File: config.mk
export PLATFORM = ihp-sg13g2
export DESIGN_NAME = xgmii_frame_gen
export DESIGN_NICKNAME = d
export VERILOG_FILES = /design/src/rtl/xgmii_frame_gen.sv
export SDC_FILE = /design/constraint.sdc
export NUM_CORES = 1
export LEC_CHECK = 0
export ABC_AREA = 1
export BUFFER_PORTS_ARGS = -buffer_cell sg13g2_buf_2
export CAP_MARGIN = 0
export CORE_ASPECT_RATIO = 1.5
export CORE_MARGIN = 17
export CORE_UTILIZATION = 65
export DETAILED_ROUTE_END_ITERATION = 12
export PLACE_DENSITY = 0.95
export SKIP_LAST_GASP = 1
export SYNTH_ARGS = -nofsm -noshare
export SYNTH_HDL_FRONTEND = slang
export SYNTH_SLANG_ARGS = --single-unit
File: constraint.sdc
create_clock -name clk156 -period 12.84 [get_ports clk156]
set_clock_uncertainty 0.15 [all_clocks]
set_input_delay 2.568 -clock clk156 [delete_from_list [all_inputs] [get_ports clk156]]
set_output_delay 2.568 -clock clk156 [all_outputs]
set_load 0.005 [all_outputs]
File: src/rtl/xgmii_frame_gen.sv
// XGMII test-frame generator on the 156.25 MHz transmit clock.
// Builds complete Ethernet frames at run time from the sampled configuration.
// Each frame carries the programmed MACs and EtherType, a 32-bit sequence
// number, an incrementing payload and a CRC-32 FCS.
// Frames are emitted as PRE / DATA / IFG words, and every output is registered.

module xgmii_frame_gen #(
  parameter int MIN_LEN = 64,
  parameter int MAX_LEN = 1518,
  parameter int LEN_W   = 14
) (
  input  logic             clk156,
  input  logic             sys_rst_n,
  input  logic             enable,
  input  logic [31:0]      frame_count,
  input  logic [LEN_W-1:0] frame_len,
  input  logic [7:0]       ifg_words,
  input  logic [47:0]      dst_mac,
  input  logic [47:0]      src_mac,
  input  logic [15:0]      ethertype,
  output logic [63:0]      xgmii_txd,
  output logic [7:0]       xgmii_txc,
  output logic             busy,
  output logic             done,
  output logic [31:0]      frames_sent
);

  // Byte offsets within a frame need one extra bit.
  // The terminate word can run past L by up to 7 lanes.
  localparam int KW = LEN_W + 1;

  localparam logic [1:0] ST_IDLE = 2'd0;
  localparam logic [1:0] ST_PRE  = 2'd1;
  localparam logic [1:0] ST_DATA = 2'd2;
  localparam logic [1:0] ST_IFG  = 2'd3;

  localparam logic [63:0] IDLE_WORD     = 64'h0707_0707_0707_0707;
  localparam logic [63:0] PRE_WORD      = 64'hD555_5555_5555_55FB;
  localparam logic [31:0] CRC_POLY_REFL = 32'hEDB8_8320;

  localparam logic [LEN_W-1:0] MIN_L = LEN_W'(MIN_LEN);
  localparam logic [LEN_W-1:0] MAX_L = LEN_W'(MAX_LEN);

  // One byte of the reflected IEEE 802.3 CRC-32, LSB first.
  function automatic logic [31:0] crc32_byte(input logic [31:0] crc_in,
                                             input logic [7:0]  data);
    logic [31:0] c;
    c = crc_in ^ {24'h0, data};
    for (int b = 0; b < 8; b++) begin
      c = c[0] ? ((c >> 1) ^ CRC_POLY_REFL) : (c >> 1);
    end
    return c;
  endfunction

  // Sequential state.
  logic [1:0]       state_q, state_d;
  logic [LEN_W-1:0] len_q, len_d;
  logic [7:0]       ifg_q, ifg_d;
  logic [7:0]       ifg_left_q, ifg_left_d;
  logic [47:0]      dst_q, dst_d;
  logic [47:0]      src_q, src_d;
  logic [15:0]      etype_q, etype_d;
  logic [31:0]      count_q, count_d;
  logic [31:0]      seq_q, seq_d;
  logic [KW-1:0]    base_q, base_d;
  logic [31:0]      crc_q, crc_d;
  logic [31:0]      frames_sent_q, frames_sent_d;
  logic             done_q, done_d;
  logic             end_pend_q, end_pend_d;
  logic             done_pend_q, done_pend_d;
  logic             busy_q, busy_d;
  logic [63:0]      txd_q, txd_d;
  logic [7:0]       txc_q, txc_d;

  // Combinational helpers.
  logic [LEN_W-1:0] len_clamped;
  logic [KW-1:0]    len_k;
  logic [KW-1:0]    fcs_start;
  logic [KW-1:0]    lane_k;
  logic [143:0]     hdr;
  logic [7:0]       byte_v;
  logic [1:0]       fcs_idx;
  logic [31:0]      crc_acc;
  logic [31:0]      fcs;
  logic [63:0]      data_txd;
  logic [7:0]       data_txc;
  logic             last_word;
  logic             start;
  logic             reached;
  logic             load_cfg;
  logic [31:0]      next_seq;
  logic [31:0]      frames_sent_inc;

  // Clamp the requested length into the legal frame range.
  always_comb begin
    if (frame_len < MIN_L) begin
      len_clamped = MIN_L;
    end else if (frame_len > MAX_L) begin
      len_clamped = MAX_L;
    end else begin
      len_clamped = frame_len;
    end
  end

  // Assemble the current data word.
  // Header and payload lanes feed the CRC first, so the FCS lanes in the
  // same word see the finished CRC value.
  always_comb begin
    // NOTE: every variable gets a default at the top of a combinational block;
    // a path that leaves one unassigned would infer a latch.
    hdr       = {dst_q, src_q, etype_q, seq_q};
    len_k     = KW'(len_q);
    fcs_start = len_k - KW'(4);
    lane_k    = '0;
    byte_v    = '0;
    fcs_idx   = '0;
    crc_acc   = crc_q;
    data_txd  = '0;
    data_txc  = '0;

    for (int i = 0; i < 8; i++) begin
      lane_k = base_q + KW'(i);
      byte_v = 8'h00;
      if (lane_k < fcs_start) begin
        if (lane_k < KW'(18)) begin
          for (int j = 0; j < 18; j++) begin
            if (lane_k[4:0] == 5'(j)) byte_v = hdr[143-8*j -: 8];
          end
        end else begin
          byte_v = 8'(lane_k - KW'(18));
        end
        data_txd[8*i +: 8] = byte_v;
        crc_acc = crc32_byte(crc_acc, byte_v);
      end
    end

    fcs = ~crc_acc;

    for (int i = 0; i < 8; i++) begin
      lane_k = base_q + KW'(i);
      if (lane_k >= fcs_start && lane_k < len_k) begin
        fcs_idx = 2'(lane_k - fcs_start);
        case (fcs_idx)
          2'd0:    data_txd[8*i +: 8] = fcs[7:0];
          2'd1:    data_txd[8*i +: 8] = fcs[15:8];
          2'd2:    data_txd[8*i +: 8] = fcs[23:16];
          default: data_txd[8*i +: 8] = fcs[31:24];
        endcase
      end else if (lane_k == len_k) begin
        data_txd[8*i +: 8] = 8'hFD;
        data_txc[i]        = 1'b1;
      end else if (lane_k > len_k) begin
        data_txd[8*i +: 8] = 8'h07;
        data_txc[i]        = 1'b1;
      end
    end

    last_word = (base_q + KW'(7)) >= len_k;
  end

  // Frame sequencing, run bookkeeping and the next registered output word.
  // The frame that ends in IFG is counted one edge later. That edge is the
  // one that retires the last idle word from the outputs.
  always_comb begin
    state_d       = state_q;
    len_d         = len_q;
    ifg_d         = ifg_q;
    ifg_left_d    = ifg_left_q;
    dst_d         = dst_q;
    src_d         = src_q;
    etype_d       = etype_q;
    count_d       = count_q;
    seq_d         = seq_q;
    base_d        = base_q;
    crc_d         = crc_q;
    frames_sent_d = frames_sent_q;
    done_d        = done_q;
    end_pend_d    = 1'b0;
    done_pend_d   = 1'b0;
    busy_d        = (state_q != ST_IDLE);
    txd_d         = IDLE_WORD;
    txc_d         = 8'hFF;
    load_cfg      = 1'b0;
    frames_sent_inc = frames_sent_q + 32'd1;
    next_seq      = frames_sent_q;
    reached       = 1'b0;
    start         = 1'b0;

    if (end_pend_q) begin
      frames_sent_d = frames_sent_inc;
      if (done_pend_q) done_d = 1'b1;
    end else if (state_q == ST_IDLE && !enable) begin
      frames_sent_d = '0;
      done_d        = 1'b0;
    end

    case (state_q)
      ST_IDLE: begin
        start = enable && !done_q && !end_pend_q &&
                (frame_count == 32'd0 || frames_sent_q < frame_count);
        if (start) begin
          state_d  = ST_PRE;
          load_cfg = 1'b1;
          next_seq = frames_sent_q;
        end
      end
      ST_PRE: begin
        txd_d   = PRE_WORD;
        txc_d   = 8'h01;
        base_d  = '0;
        crc_d   = 32'hFFFF_FFFF;
        state_d = ST_DATA;
      end
      ST_DATA: begin
        txd_d  = data_txd;
        txc_d  = data_txc;
        crc_d  = crc_acc;
        base_d = base_q + KW'(8);
        if (last_word) begin
          state_d    = ST_IFG;
          ifg_left_d = (ifg_q == 8'd0) ? 8'd0 : ifg_q - 8'd1;
        end
      end
      default: begin
        if (ifg_left_q != 8'd0) begin
          ifg_left_d = ifg_left_q - 8'd1;
        end else begin
          reached     = (count_q != 32'd0) && (frames_sent_inc == count_q);
          end_pend_d  = 1'b1;
          done_pend_d = reached;
          if (enable && !reached) begin
            state_d  = ST_PRE;
            load_cfg = 1'b1;
            next_seq = frames_sent_inc;
          end else begin
            state_d = ST_IDLE;
          end
        end
      end
    endcase

    if (load_cfg) begin
      len_d   = len_clamped;
      ifg_d   = ifg_words;
      dst_d   = dst_mac;
      src_d   = src_mac;
      etype_d = ethertype;
      count_d = frame_count;
      seq_d   = next_seq;
    end
  end

  // State and output registers; reset forces idle words at once.
  always_ff @(posedge clk156 or negedge sys_rst_n) begin
    if (!sys_rst_n) begin
      state_q       <= ST_IDLE;
      len_q         <= MIN_L;
      ifg_q         <= '0;
      ifg_left_q    <= '0;
      dst_q         <= '0;
      src_q         <= '0;
      etype_q       <= '0;
      count_q       <= '0;
      seq_q         <= '0;
      base_q        <= '0;
      crc_q         <= 32'hFFFF_FFFF;
      frames_sent_q <= '0;
      done_q        <= 1'b0;
      end_pend_q    <= 1'b0;
      done_pend_q   <= 1'b0;
      busy_q        <= 1'b0;
      txd_q         <= IDLE_WORD;
      txc_q         <= 8'hFF;
    end else begin
      // NOTE: non-blocking assignments here, so every flop samples the
      // pre-edge value of the others regardless of statement order.
      state_q       <= state_d;
      len_q         <= len_d;
      ifg_q         <= ifg_d;
      ifg_left_q    <= ifg_left_d;
      dst_q         <= dst_d;
      src_q         <= src_d;
      etype_q       <= etype_d;
      count_q       <= count_d;
      seq_q         <= seq_d;
      base_q        <= base_d;
      crc_q         <= crc_d;
      frames_sent_q <= frames_sent_d;
      done_q        <= done_d;
      end_pend_q    <= end_pend_d;
      done_pend_q   <= done_pend_d;
      busy_q        <= busy_d;
      txd_q         <= txd_d;
      txc_q         <= txc_d;
    end
  end

  assign xgmii_txd   = txd_q;
  assign xgmii_txc   = txc_q;
  assign busy        = busy_q;
  assign done        = done_q;
  assign frames_sent = frames_sent_q;

endmodule

File: ihp-sg13g2_excerpts/config.mk
# From ihp-sg13g2/config.mk (excerpt)
# A value set with ?= is a default, which the design's own settings replace.
export DONT_USE_CELLS += \
sg13g2_lgcp_1 \
sg13g2_sighold \
sg13g2_slgcp_1 \
sg13g2_dfrbp_2
export IO_PLACER_V ?= Metal2
export IO_PLACER_H ?= Metal3
export MIN_ROUTING_LAYER    ?= Metal2
export MAX_ROUTING_LAYER    ?= Metal5
File: ihp-sg13g2_excerpts/tech.lef
# From ihp-sg13g2/lef/sg13g2_tech.lef (excerpt)
LAYER Metal1
  TYPE ROUTING ;
  DIRECTION HORIZONTAL ;
  PITCH 0.42 ;
  WIDTH 0.16 ;
END Metal1
LAYER Metal2
  TYPE ROUTING ;
  DIRECTION VERTICAL ;
  PITCH 0.48 ;
  WIDTH 0.20 ;
END Metal2
LAYER Metal3
  TYPE ROUTING ;
  DIRECTION HORIZONTAL ;
  PITCH 0.42 ;
  WIDTH 0.20 ;
END Metal3
LAYER Metal4
  TYPE ROUTING ;
  DIRECTION VERTICAL ;
  PITCH 0.48 ;
  WIDTH 0.20 ;
END Metal4
LAYER Metal5
  TYPE ROUTING ;
  DIRECTION HORIZONTAL ;
  PITCH 0.42 ;
  WIDTH 0.20 ;
END Metal5
# From ihp-sg13g2/lef/sg13g2_stdcell.lef (excerpt)
SITE CoreSite
  CLASS CORE ;
  SIZE 0.48 BY 3.78 ;
END CoreSite
File: ihp-sg13g2_excerpts/setRC.tcl
# From ihp-sg13g2/setRC.tcl (excerpt)
# Resistance in kohm and capacitance in pF, per um of wire. Final timing uses extracted values instead.
set_layer_rc -layer Metal2 -resistance 2.53519E-03 -capacitance 1.69121E-04
set_layer_rc -layer Metal3 -resistance 1.54329E-03 -capacitance 1.82832E-04
set_layer_rc -layer Metal4 -resistance 6.31424E-04 -capacitance 1.66454E-04
set_layer_rc -layer Metal5 -resistance 6.84051E-04 -capacitance 8.57431E-05
set_wire_rc -signal -resistance 2.07259E-03 -capacitance 1.73072E-04
set_wire_rc -clock -resistance 2.48603E-03 -capacitance 1.44812E-04
File: ihp-sg13g2_excerpts/cells.lib
/* An excerpt, not the whole library; the values are those that the flow read. It holds, for a
   selection of cell families, the type with the most total area after synthesis (run 1). It also
   covers part of the worst setup path after layout (run 1). Delay tables are given for some arcs of
   that path. Everything else is left out. */
/* ihp-sg13g2/lib/sg13g2_stdcell_typ_1p20V_25C.lib */
library (sg13g2_stdcell_typ_1p20V_25C) {
  delay_model : table_lookup;
  capacitive_load_unit (1,pf);
  leakage_power_unit : "1pW";
  time_unit : "1ns";
  voltage_unit : "1V";
  nom_temperature : 25;
  nom_voltage : 1.2;
  operating_conditions (sg13g2_stdcell_typ_1p20V_25C) {
    process : 1;
    temperature : 25;
    voltage : 1.2;
  }
  lu_table_template (TIMING_DELAY_7x7ds1) {
    variable_1 : input_net_transition;
    variable_2 : total_output_net_capacitance;
  }
  cell (sg13g2_a21oi_2) {
    area : 14.5152;
    pin (Y) {
      direction : "output";
      function : "!((A1*A2)+B1)";
      timing () {
        related_pin : "A2";
        timing_sense : negative_unate;
        timing_type : combinational;
        cell_rise (TIMING_DELAY_7x7ds1) {
          index_1 ("0.0186, 0.0966, 0.174, 0.3294, 0.6408, 1.263, 2.5074");
          index_2 ("0.001, 0.0468, 0.078, 0.1296, 0.216, 0.36, 0.6");
          values ( \
            "0.0509954, 0.185723, 0.276053, 0.425305, 0.674506, 1.09062, 1.78287", \
            "0.0785486, 0.218856, 0.309313, 0.458601, 0.708429, 1.12431, 1.81796", \
            "0.0945351, 0.246691, 0.338073, 0.487466, 0.737381, 1.15398, 1.84574", \
            "0.115043, 0.29586, 0.39299, 0.545452, 0.796008, 1.21197, 1.90491", \
            "0.139365, 0.374467, 0.487033, 0.653668, 0.913164, 1.33236, 2.02566", \
            "0.166534, 0.485578, 0.62723, 0.82579, 1.11708, 1.55978, 2.26214", \
            "0.203125, 0.633946, 0.824522, 1.08217, 1.43557, 1.9471, 2.70491" \
          );
        }
      }
    }
    pin (A1) {
      direction : "input";
      capacitance : 0.00581304;
    }
    pin (A2) {
      direction : "input";
      capacitance : 0.00608028;
    }
    pin (B1) {
      direction : "input";
      capacitance : 0.00564011;
    }
  }
  cell (sg13g2_dfrbpq_1) {
    area : 48.9888;
    cell_leakage_power : 510.516;
    pin (Q) {
      direction : "output";
      function : "IQ";
    }
    pin (CLK) {
      direction : "input";
      capacitance : 0.00276968;
    }
    pin (D) {
      direction : "input";
      capacitance : 0.00141962;
    }
    pin (RESET_B) {
      direction : "input";
      capacitance : 0.00508666;
    }
    ff (IQ,IQN) {
      clear : "RESET_B'";
      clocked_on : "CLK";
      next_state : "D";
    }
  }
  cell (sg13g2_nand2_1) {
    area : 7.2576;
    cell_leakage_power : 81.2456;
    pin (Y) {
      direction : "output";
      function : "!(A*B)";
    }
    pin (A) {
      direction : "input";
      capacitance : 0.00288593;
    }
    pin (B) {
      direction : "input";
      capacitance : 0.00297812;
    }
  }
  cell (sg13g2_nand2_2) {
    area : 10.8864;
    pin (Y) {
      direction : "output";
      function : "!(A*B)";
      timing () {
        related_pin : "A";
        timing_sense : negative_unate;
        timing_type : combinational;
        cell_fall (TIMING_DELAY_7x7ds1) {
          index_1 ("0.0186, 0.0966, 0.174, 0.3294, 0.6408, 1.263, 2.5074");
          index_2 ("0.001, 0.0468, 0.078, 0.1296, 0.216, 0.36, 0.6");
          values ( \
            "0.027759, 0.128487, 0.194985, 0.3049, 0.488909, 0.795165, 1.30555", \
            "0.0486642, 0.169885, 0.237191, 0.347275, 0.531201, 0.837848, 1.34838", \
            "0.0604594, 0.205843, 0.277278, 0.388975, 0.572965, 0.879277, 1.39052", \
            "0.0763355, 0.262417, 0.345925, 0.467489, 0.655471, 0.962134, 1.4726", \
            "0.099341, 0.346731, 0.452737, 0.598365, 0.809961, 1.12933, 1.64114", \
            "0.131764, 0.467953, 0.607116, 0.796369, 1.05556, 1.42464, 1.97195", \
            "0.178595, 0.631576, 0.82412, 1.07624, 1.41814, 1.88283, 2.53313" \
          );
        }
      }
    }
    pin (A) {
      direction : "input";
      capacitance : 0.00559162;
    }
    pin (B) {
      direction : "input";
      capacitance : 0.00571313;
    }
  }
  cell (sg13g2_o21ai_1) {
    area : 9.072;
    cell_leakage_power : 126.64;
    pin (Y) {
      direction : "output";
      function : "!((A1+A2)*B1)";
    }
    pin (A1) {
      direction : "input";
      capacitance : 0.00337155;
    }
    pin (A2) {
      direction : "input";
      capacitance : 0.0033406;
    }
    pin (B1) {
      direction : "input";
      capacitance : 0.00320963;
    }
  }
  cell (sg13g2_xnor2_1) {
    area : 14.5152;
    cell_leakage_power : 194.767;
    pin (Y) {
      direction : "output";
      function : "!(A^B)";
    }
    pin (A) {
      direction : "input";
      capacitance : 0.00562179;
    }
    pin (B) {
      direction : "input";
      capacitance : 0.00508831;
    }
  }
}
Cells and area after synthesis (run 1), for the excerpt's cell types --
Instances and area:
- dfrbpq_1 | count 357, total area 17489.0 µm²
- nand2_1 | count 838, total area 6081.9 µm²
- xnor2_1 | count 405, total area 5878.7 µm²
- o21ai_1 | count 357, total area 3238.7 µm²
- nand2_2 | count 211, total area 2297.0 µm²
- a21oi_2 | count 40, total area 580.6 µm²
- other types (31) | count 2144, total area 21724.8 µm²
- total | count 4352, total area 57290.7 µm²

Slew, load and delay along the final worst setup path (run 1) --
Loads are pin plus wire capacitance. Wire resistance can move a delay away from a plain table lookup.
Start of the path: path type register to register, clock arrival at the launching flip-flop 0.2787 ns
Arc by arc:
- dfrbpq_1 | timing arc CLK->Q, edges rise->rise, wire delay to the input 0.0000 ns, input transition 0.0252 ns, output load 0.0096 pF, cell delay 0.1846 ns, output arrival 0.4633 ns
- buf_1 | timing arc A->X, edges rise->rise, wire delay to the input 0.0001 ns, input transition 0.0487 ns, output load 0.0384 pF, cell delay 0.1702 ns, output arrival 0.6335 ns
- inv_2 | timing arc A->Y, edges rise->fall, wire delay to the input 0.0003 ns, input transition 0.1617 ns, output load 0.0099 pF, cell delay 0.0619 ns, output arrival 0.6957 ns
- nor2_1 | timing arc B->Y, edges fall->rise, wire delay to the input 0.0000 ns, input transition 0.0429 ns, output load 0.0115 pF, cell delay 0.1062 ns, output arrival 0.8020 ns
- buf_1 | timing arc A->X, edges rise->rise, wire delay to the input 0.0001 ns, input transition 0.1163 ns, output load 0.0380 pF, cell delay 0.1950 ns, output arrival 0.9970 ns
- buf_1 | timing arc A->X, edges rise->rise, wire delay to the input 0.0005 ns, input transition 0.1606 ns, output load 0.0262 pF, cell delay 0.1747 ns, output arrival 1.1723 ns
- inv_1 | timing arc A->Y, edges rise->fall, wire delay to the input 0.0002 ns, input transition 0.1136 ns, output load 0.0158 pF, cell delay 0.0971 ns, output arrival 1.2696 ns
- nor2_1 | timing arc B->Y, edges fall->rise, wire delay to the input 0.0001 ns, input transition 0.0745 ns, output load 0.0061 pF, cell delay 0.0837 ns, output arrival 1.3535 ns
- nor2_1 | timing arc A->Y, edges rise->fall, wire delay to the input 0.0001 ns, input transition 0.0748 ns, output load 0.0156 pF, cell delay 0.0871 ns, output arrival 1.4406 ns
- a21oi_2 | timing arc A2->Y, edges fall->rise, wire delay to the input 0.0003 ns, input transition 0.0670 ns, output load 0.0220 pF, cell delay 0.1312 ns, output arrival 1.5722 ns
- xnor2_1 | timing arc B->Y, edges rise->rise, wire delay to the input 0.0005 ns, input transition 0.1145 ns, output load 0.0224 pF, cell delay 0.2175 ns, output arrival 1.7902 ns
- xnor2_1 | timing arc B->Y, edges rise->rise, wire delay to the input 0.0002 ns, input transition 0.2137 ns, output load 0.0373 pF, cell delay 0.3489 ns, output arrival 2.1393 ns
- (+37 left out)
- nand3_1 | timing arc A->Y, edges fall->rise, wire delay to the input 0.0000 ns, input transition 0.0483 ns, output load 0.0123 pF, cell delay 0.0704 ns, output arrival 7.5785 ns
- nand2_1 | timing arc A->Y, edges rise->fall, wire delay to the input 0.0002 ns, input transition 0.0863 ns, output load 0.0085 pF, cell delay 0.0868 ns, output arrival 7.6654 ns
- xnor2_1 | timing arc B->Y, edges fall->rise, wire delay to the input 0.0001 ns, input transition 0.0684 ns, output load 0.0320 pF, cell delay 0.2527 ns, output arrival 7.9183 ns
- inv_2 | timing arc A->Y, edges rise->fall, wire delay to the input 0.0004 ns, input transition 0.3189 ns, output load 0.0233 pF, cell delay 0.1238 ns, output arrival 8.0424 ns
- xnor2_1 | timing arc A->Y, edges fall->rise, wire delay to the input 0.0002 ns, input transition 0.0957 ns, output load 0.0455 pF, cell delay 0.3454 ns, output arrival 8.3880 ns
- xnor2_1 | timing arc B->Y, edges rise->rise, wire delay to the input 0.0010 ns, input transition 0.3932 ns, output load 0.0220 pF, cell delay 0.3166 ns, output arrival 8.7055 ns
- xnor2_1 | timing arc B->Y, edges rise->rise, wire delay to the input 0.0002 ns, input transition 0.2719 ns, output load 0.0113 pF, cell delay 0.1910 ns, output arrival 8.8967 ns
- nand2_2 | timing arc A->Y, edges rise->fall, wire delay to the input 0.0002 ns, input transition 0.1546 ns, output load 0.0346 pF, cell delay 0.1590 ns, output arrival 9.0559 ns
- nand3_1 | timing arc A->Y, edges fall->rise, wire delay to the input 0.0013 ns, input transition 0.1364 ns, output load 0.0061 pF, cell delay 0.0768 ns, output arrival 9.1340 ns
- nand3_1 | timing arc B->Y, edges rise->fall, wire delay to the input 0.0001 ns, input transition 0.0671 ns, output load 0.0144 pF, cell delay 0.1537 ns, output arrival 9.2877 ns
- nand2_1 | timing arc A->Y, edges fall->rise, wire delay to the input 0.0002 ns, input transition 0.1403 ns, output load 0.0131 pF, cell delay 0.1028 ns, output arrival 9.3907 ns
- a21oi_2 | timing arc A1->Y, edges rise->fall, wire delay to the input 0.0002 ns, input transition 0.0831 ns, output load 0.0068 pF, cell delay 0.0728 ns, output arrival 9.4637 ns
End of the path: data arrival time 9.4638 ns, required time 12.8351 ns, path slack 3.3714 ns

==> results.txt, run 1 <==
Hold Path Class - flip-flop to flip-flop
Inserted Diodes - 0
Synth cell count leaders - nand2_1 (838), inv_1 (420), xnor2_1 (405)
First drt pass iteration count - 5
GP Congestion - 0.694
Post-CTS sizing - 0
DP Area - 56600 um2
Final ANT Viol Nets - 0
RSZ-0062 raised after global routing - no
Top Ports - 275
Largest fanout on the critical path - 8
First-pass GRT wire length - 238000 um
Wire length per cell - 35.3 um
Die area - 110000 um2
Synth top area share - 30.5%
CTS tree - done
Core area - 86900 um2
CP endpoint kind - flip-flop
Minimum clock period - 9.47 ns
Gr ovfl total - 0
CP required - 12.84 ns
Max Fclk - 106 MHz
Synth warn - 1
Post-synthesis cell area - 57300 um2
Max-fanout violation count - 0
Row Count - 95
Post-Layout Cell Count - 4645
Startpoint class of the critical path - flip-flop
Top post-synthesis cells by area - dfrbpq_1 (31%), nand2_1 (11%), xnor2_1 (10%), o21ai_1 (5.7%), nand3_1 (5.6%)
Clock root buffer - buf_16
Main synth FF type - dfrbpq_1
CP max-delay cell - xnor2_1
Syn_area_per_cell - 13.2 um2
Largest net degree at the start of global routing - 9
Worst-skew pair later-pin latency - 0.29 ns
Least-Margin Pin Slew - 0.710 ns
Clock sink count - 357
DIE HEIGHT - 398 um
Setup tns final - 0 ns
Hold Fails Final Rpt - 0
Hold-fix buffers, CTS - 0
Syn Inst Count - 4352
Most frequent cell after synthesis - nand2_1
Postcts setup bufs - 0
Max cap viols - 0
Share of layout cells above drive strength 1 - 14.6%
Finish-stage setup viols - 0
Worst-case clock buffer depth - 3
Register area share after synthesis - 30.5%
Via density - 7.39
Syn Nets - 4521
Final Slew Violations - 0
Vias in the first global route - 30600
Via count - 34300
Rel. slew slack - 71.7%
Status - completed
Crit path largest cell delay - 0.51 ns
DRC - 0
Area leader, netlist - dfrbpq_1
Initial Util - 66.0%
Most common cell on crit path - xnor2_1
GRT Total Usage - 19.0%
Initial antenna violation count - 0
Yosys reg bits - 357
Critical path class - flip-flop to flip-flop
N_taps - 0
Fin area - 59200 um2
Dpl cells - 4587
Iter 0 DRT Violations - 4615
Port bufs - 274
CTS Buf Count - 54
Worst EP arrival - 9.46 ns
Nets - 4812
CTS H-tree lvls - 3
P&R area growth vs syn - 3.32%
Clk pin slew, worst setup/hold paths - 0.03 ns
Synth unique cells - 37
Die width - 276 um
Fin crit share - 73.7%
WL final - 164000 um
Dpl hpwl - 131000 um
## placed cells by master, fill, tap and decap left out
master / count
nand2_1: 838
inv_1: 420
xnor2_1: 405
o21ai_1: 357
dfrbpq_1: 357
nand3_1: 351
buf_2: 274
buf_1: 268
nor2_1: 255
a21oi_1: 215
nand2_2: 211
a22oi_1: 117
mux2_1: 117
nand2b_1: 64
buf_16: 57
xor2_1: 48
nor2_2: 40
a21oi_2: 40
nor3_1: 31
inv_2: 25
nand4_1: 25
a21o_1: 23
nor4_1: 21
and2_1: 19
inv_4: 18
nor2b_1: 12
a221oi_1: 10
nand3b_1: 7
nor2b_2: 5
or2_1: 5
nand2b_2: 4
nor3_2: 3
a21o_2: 1
and3_1: 1
buf_8: 1
## final cells by class
cell class / instances / area, um2
repair buffers: 542 / 4430
clock buffers: 58 / 2610
fillers: 3874 / 27700
inverters: 463 / 2660
multi-input cells: 3225 / 32000
flip-flops and latches: 357 / 17500
## per-stage QoR
stage / hold slack, ns / utilization, % / worst slack (ns)
after floorplan: 0.117 / - / 6.64
after global placement: 0.134 / 65.1 / 4.26
after detailed placement: 0.144 / 65.1 / 3.93
after CTS: 0.150 / 68.1 / 3.86
after global routing: 0.173 / 68.1 / 2.91
final: 0.153 / 68.1 / 3.37
## layer usage
metal	up-vias	share of wire (%)	wire length (um)	global-route usage, %
Metal4	162	23	37000	8.06
Metal1	14900	-	-	-
Metal3	3809	38	61600	25.0
Metal5	-	0.59	975	0
Metal2	15500	39	64600	46.0
## critical path: cells and delay by family (launching register included)
| family | cells | cell delay, ns |
|---|---|---|
| AOI/OAI and AO/OA | 4 | 0.38 |
| xor gates and xnor gates | 16 | 4.58 |
| buffers and inverters | 7 | 0.90 |
| DFF | 1 | 0.18 |
| and+or+nand+nor | 33 | 3.10 |
## registers in the layout (all words and copies together) (netlist names), 11 cells and up
register / count
xgmii_txd: 64
dst_q: 48
src_q: 48
count_q: 32
crc_q: 32
frames_sent: 32
seq_q: 32
etype_q: 16
base_q: 12
len_q: 11
## logic make-up after synthesis
group	Yosys count	synth area share, %
and+or+nand+nor	1892	27.6
buffers and inverters	770	13.6
AOI/OAI and AO/OA	763	13.1
xor gates and xnor gates	453	11.5
DFF	357	30.5
muxes	117	3.71
## path summary, 6_finish.rpt
check / cells past startpoint / from / slack (ns) / endpoint
worst max-delay path: 60 / base_q[3] / 3.37 / xgmii_txd[38]
worst min-delay path: 2 / crc_q[15] / 0.15 / crc_q[15]
worst max register to register: 60 / base_q[3] / 3.37 / xgmii_txd[38]
worst min register to register: 2 / crc_q[15] / 0.15 / crc_q[15]
max in group asynchronous: 7 / sys_rst_n / 8.46 / xgmii_txd[51]
min in group asynchronous: 1 / sys_rst_n / 2.40 / count_q[15]
Power of run 1 is not shown: default switching activity piles up to over one toggle a cycle in this logic, so the estimate is an artifact.
==> inputs of run 2 (changes only) <==
CORE_UTILIZATION = 56   (was 65)
PLACE_DENSITY = 0.88   (was 0.95)
clock period = 7.7 ns   (was 12.84 ns; I/O delays follow)
==> run 2 against run 1 <==
  * Final cell count is 5.1% higher
  * Cell area is 3.6% higher
  * Global-route usage decreased by 3.1 points
  * Hold slack better by 0.0020 ns
  * Critical endpoint is now xgmii_txd[8]
  * Critical path depth increased by 10
==> results.txt, run 2 (synthesis results as in run 1) <==
Dpl hpwl - 131000 um
Final ANT Viol Nets - 0
Vias in the first global route - 29800
Crit Reg-Reg Endpoint - xgmii_txd[8]
Fin crit share - 97.7%
Hold depth - 2
Worst EP arrival - 7.52 ns
Crit Reg-Reg Startpoint - base_q[4]
Hold Fails Final Rpt - 0
Worst reg2reg path depth - 70
Nets - 5050
Max Fclk - 133 MHz
Via count - 34100
Worst Hold End - crc_q[15]
Max-fanout violation count - 0
Top Ports - 275
Most common cell on crit path - nand2_2
Clk pin slew, worst setup/hold paths - 0.03 ns
Minimum clock period - 7.53 ns
Max cap viols - 0
Setup tns final - 0 ns
Crit path largest cell delay - 0.28 ns
Worst-skew pair later-pin latency - 0.29 ns
CTS tree - done
First drt pass iteration count - 6
Initial antenna violation count - 0
DP Area - 57200 um2
P&R area growth vs syn - 7.02%
Most common cell after layout, fill and taps aside - nand2_1
Via density - 6.99
DIE HEIGHT - 426 um
Clock root buffer - buf_16
CP max-delay cell - xor2_1
Final Slew Violations - 0
GP Congestion - 0.633
Share of layout cells above drive strength 1 - 16.1%
Iter 0 DRT Violations - 4206
Startpoint class of the critical path - flip-flop
Area of the multi-input gates - 32200 um2
Core area - 101000 um2
Gr ovfl total - 0
Largest fanout on the critical path - 7
Wire length per cell - 33.2 um
GRT Total Usage - 15.9%
R2R Setup Slk - 0.17 ns
WL final - 162000 um
Inserted Diodes - 0
Status - completed
CTS Buf Count - 54
Clock sink count - 357
First-pass GRT wire length - 228000 um
Sequential Area - 17500 um2
CTS H-tree lvls - 3
Finish-stage setup viols - 0
Fillers - 5252
Max reg flops - 64
Initial Util - 56.5%
DRC - 0
Die area - 126000 um2
Die width - 295 um
Row Count - 103
CP required - 7.70 ns
Critical path class - flip-flop to flip-flop
Port bufs - 274
Hold Path Class - flip-flop to flip-flop
N_taps - 0
Rel. slew slack - 74.0%
CP endpoint kind - flip-flop
Worst Hold Launch - crc_q[15]
Finished Core Util - 60.4%
Fin area - 61300 um2
Most frequent cells in the layout - nand2_1 (814), buf_1 (440), inv_1 (419), xnor2_1 (405), o21ai_1 (357)
CP startpoint - base_q[4]
Largest net degree at the start of global routing - 9
Worst-case clock buffer depth - 3
Least-Margin Pin Slew - 0.651 ns
-- run 2: cell types whose count changed in the layout (fill, tap and decap cells not counted), sizes merged --
cell and delta:
buf +238
-- run 2: layout make-up --
type | instances | share of cell area, %
flip-flops and latches | 357 | 28.5
repair buffers | 780 | 10.4
multi-input cells | 3225 | 52.5
clock buffers | 58 | 4.26
inverters | 463 | 4.35
-- run 2: critical path, delay by kind of cell (launching register included) --
kind            cells  cell delay, ns
compound gates      4            0.49
xor+xnor            4            0.74
buf+inv             8            0.88
flops               1            0.25
simple gates       54            4.90
-- run 2: per-layer routing --
metal   share of wire, %  GRT usage [%]  routed length, um
Metal3                38           21.9              61400
Metal5              0.65        0.00552               1060
Metal2                41           37.6              66300
Metal4                21           6.08              33200
-- run 2: how the worst max path moves through the flow --
stage | depth (start not counted) | endpoint
after floorplan | 68 | xgmii_txd[12]
after detailed placement | 58 | xgmii_txd[24]
after global routing | 72 | xgmii_txd[8]
after CTS | 68 | xgmii_txd[6]
final | 70 | xgmii_txd[8]
after global placement | 57 | xgmii_txd[24]
-- run 2: through the flow --
step           hold slack (ns)  worst slack (ns)  instances
2_1_floorplan            0.117              1.50       4352
3_3_place_gp             0.140            -0.259       4673
3_5_place_dp             0.142            -0.356       4673
4_1_cts                  0.144            0.0390       4747
5_1_grt                  0.169            -0.322       4883
6_report                 0.155             0.175       4883
-- run 2: timing repair --
action / CTS / global route
resized for setup: 2 / 68
pin swaps: 8 / 75
setup buffers: 16 / 136
setup endpoints to repair: 78 / 123
hold buffers: 0 / 0
Power of run 2 is left out for the same reason.
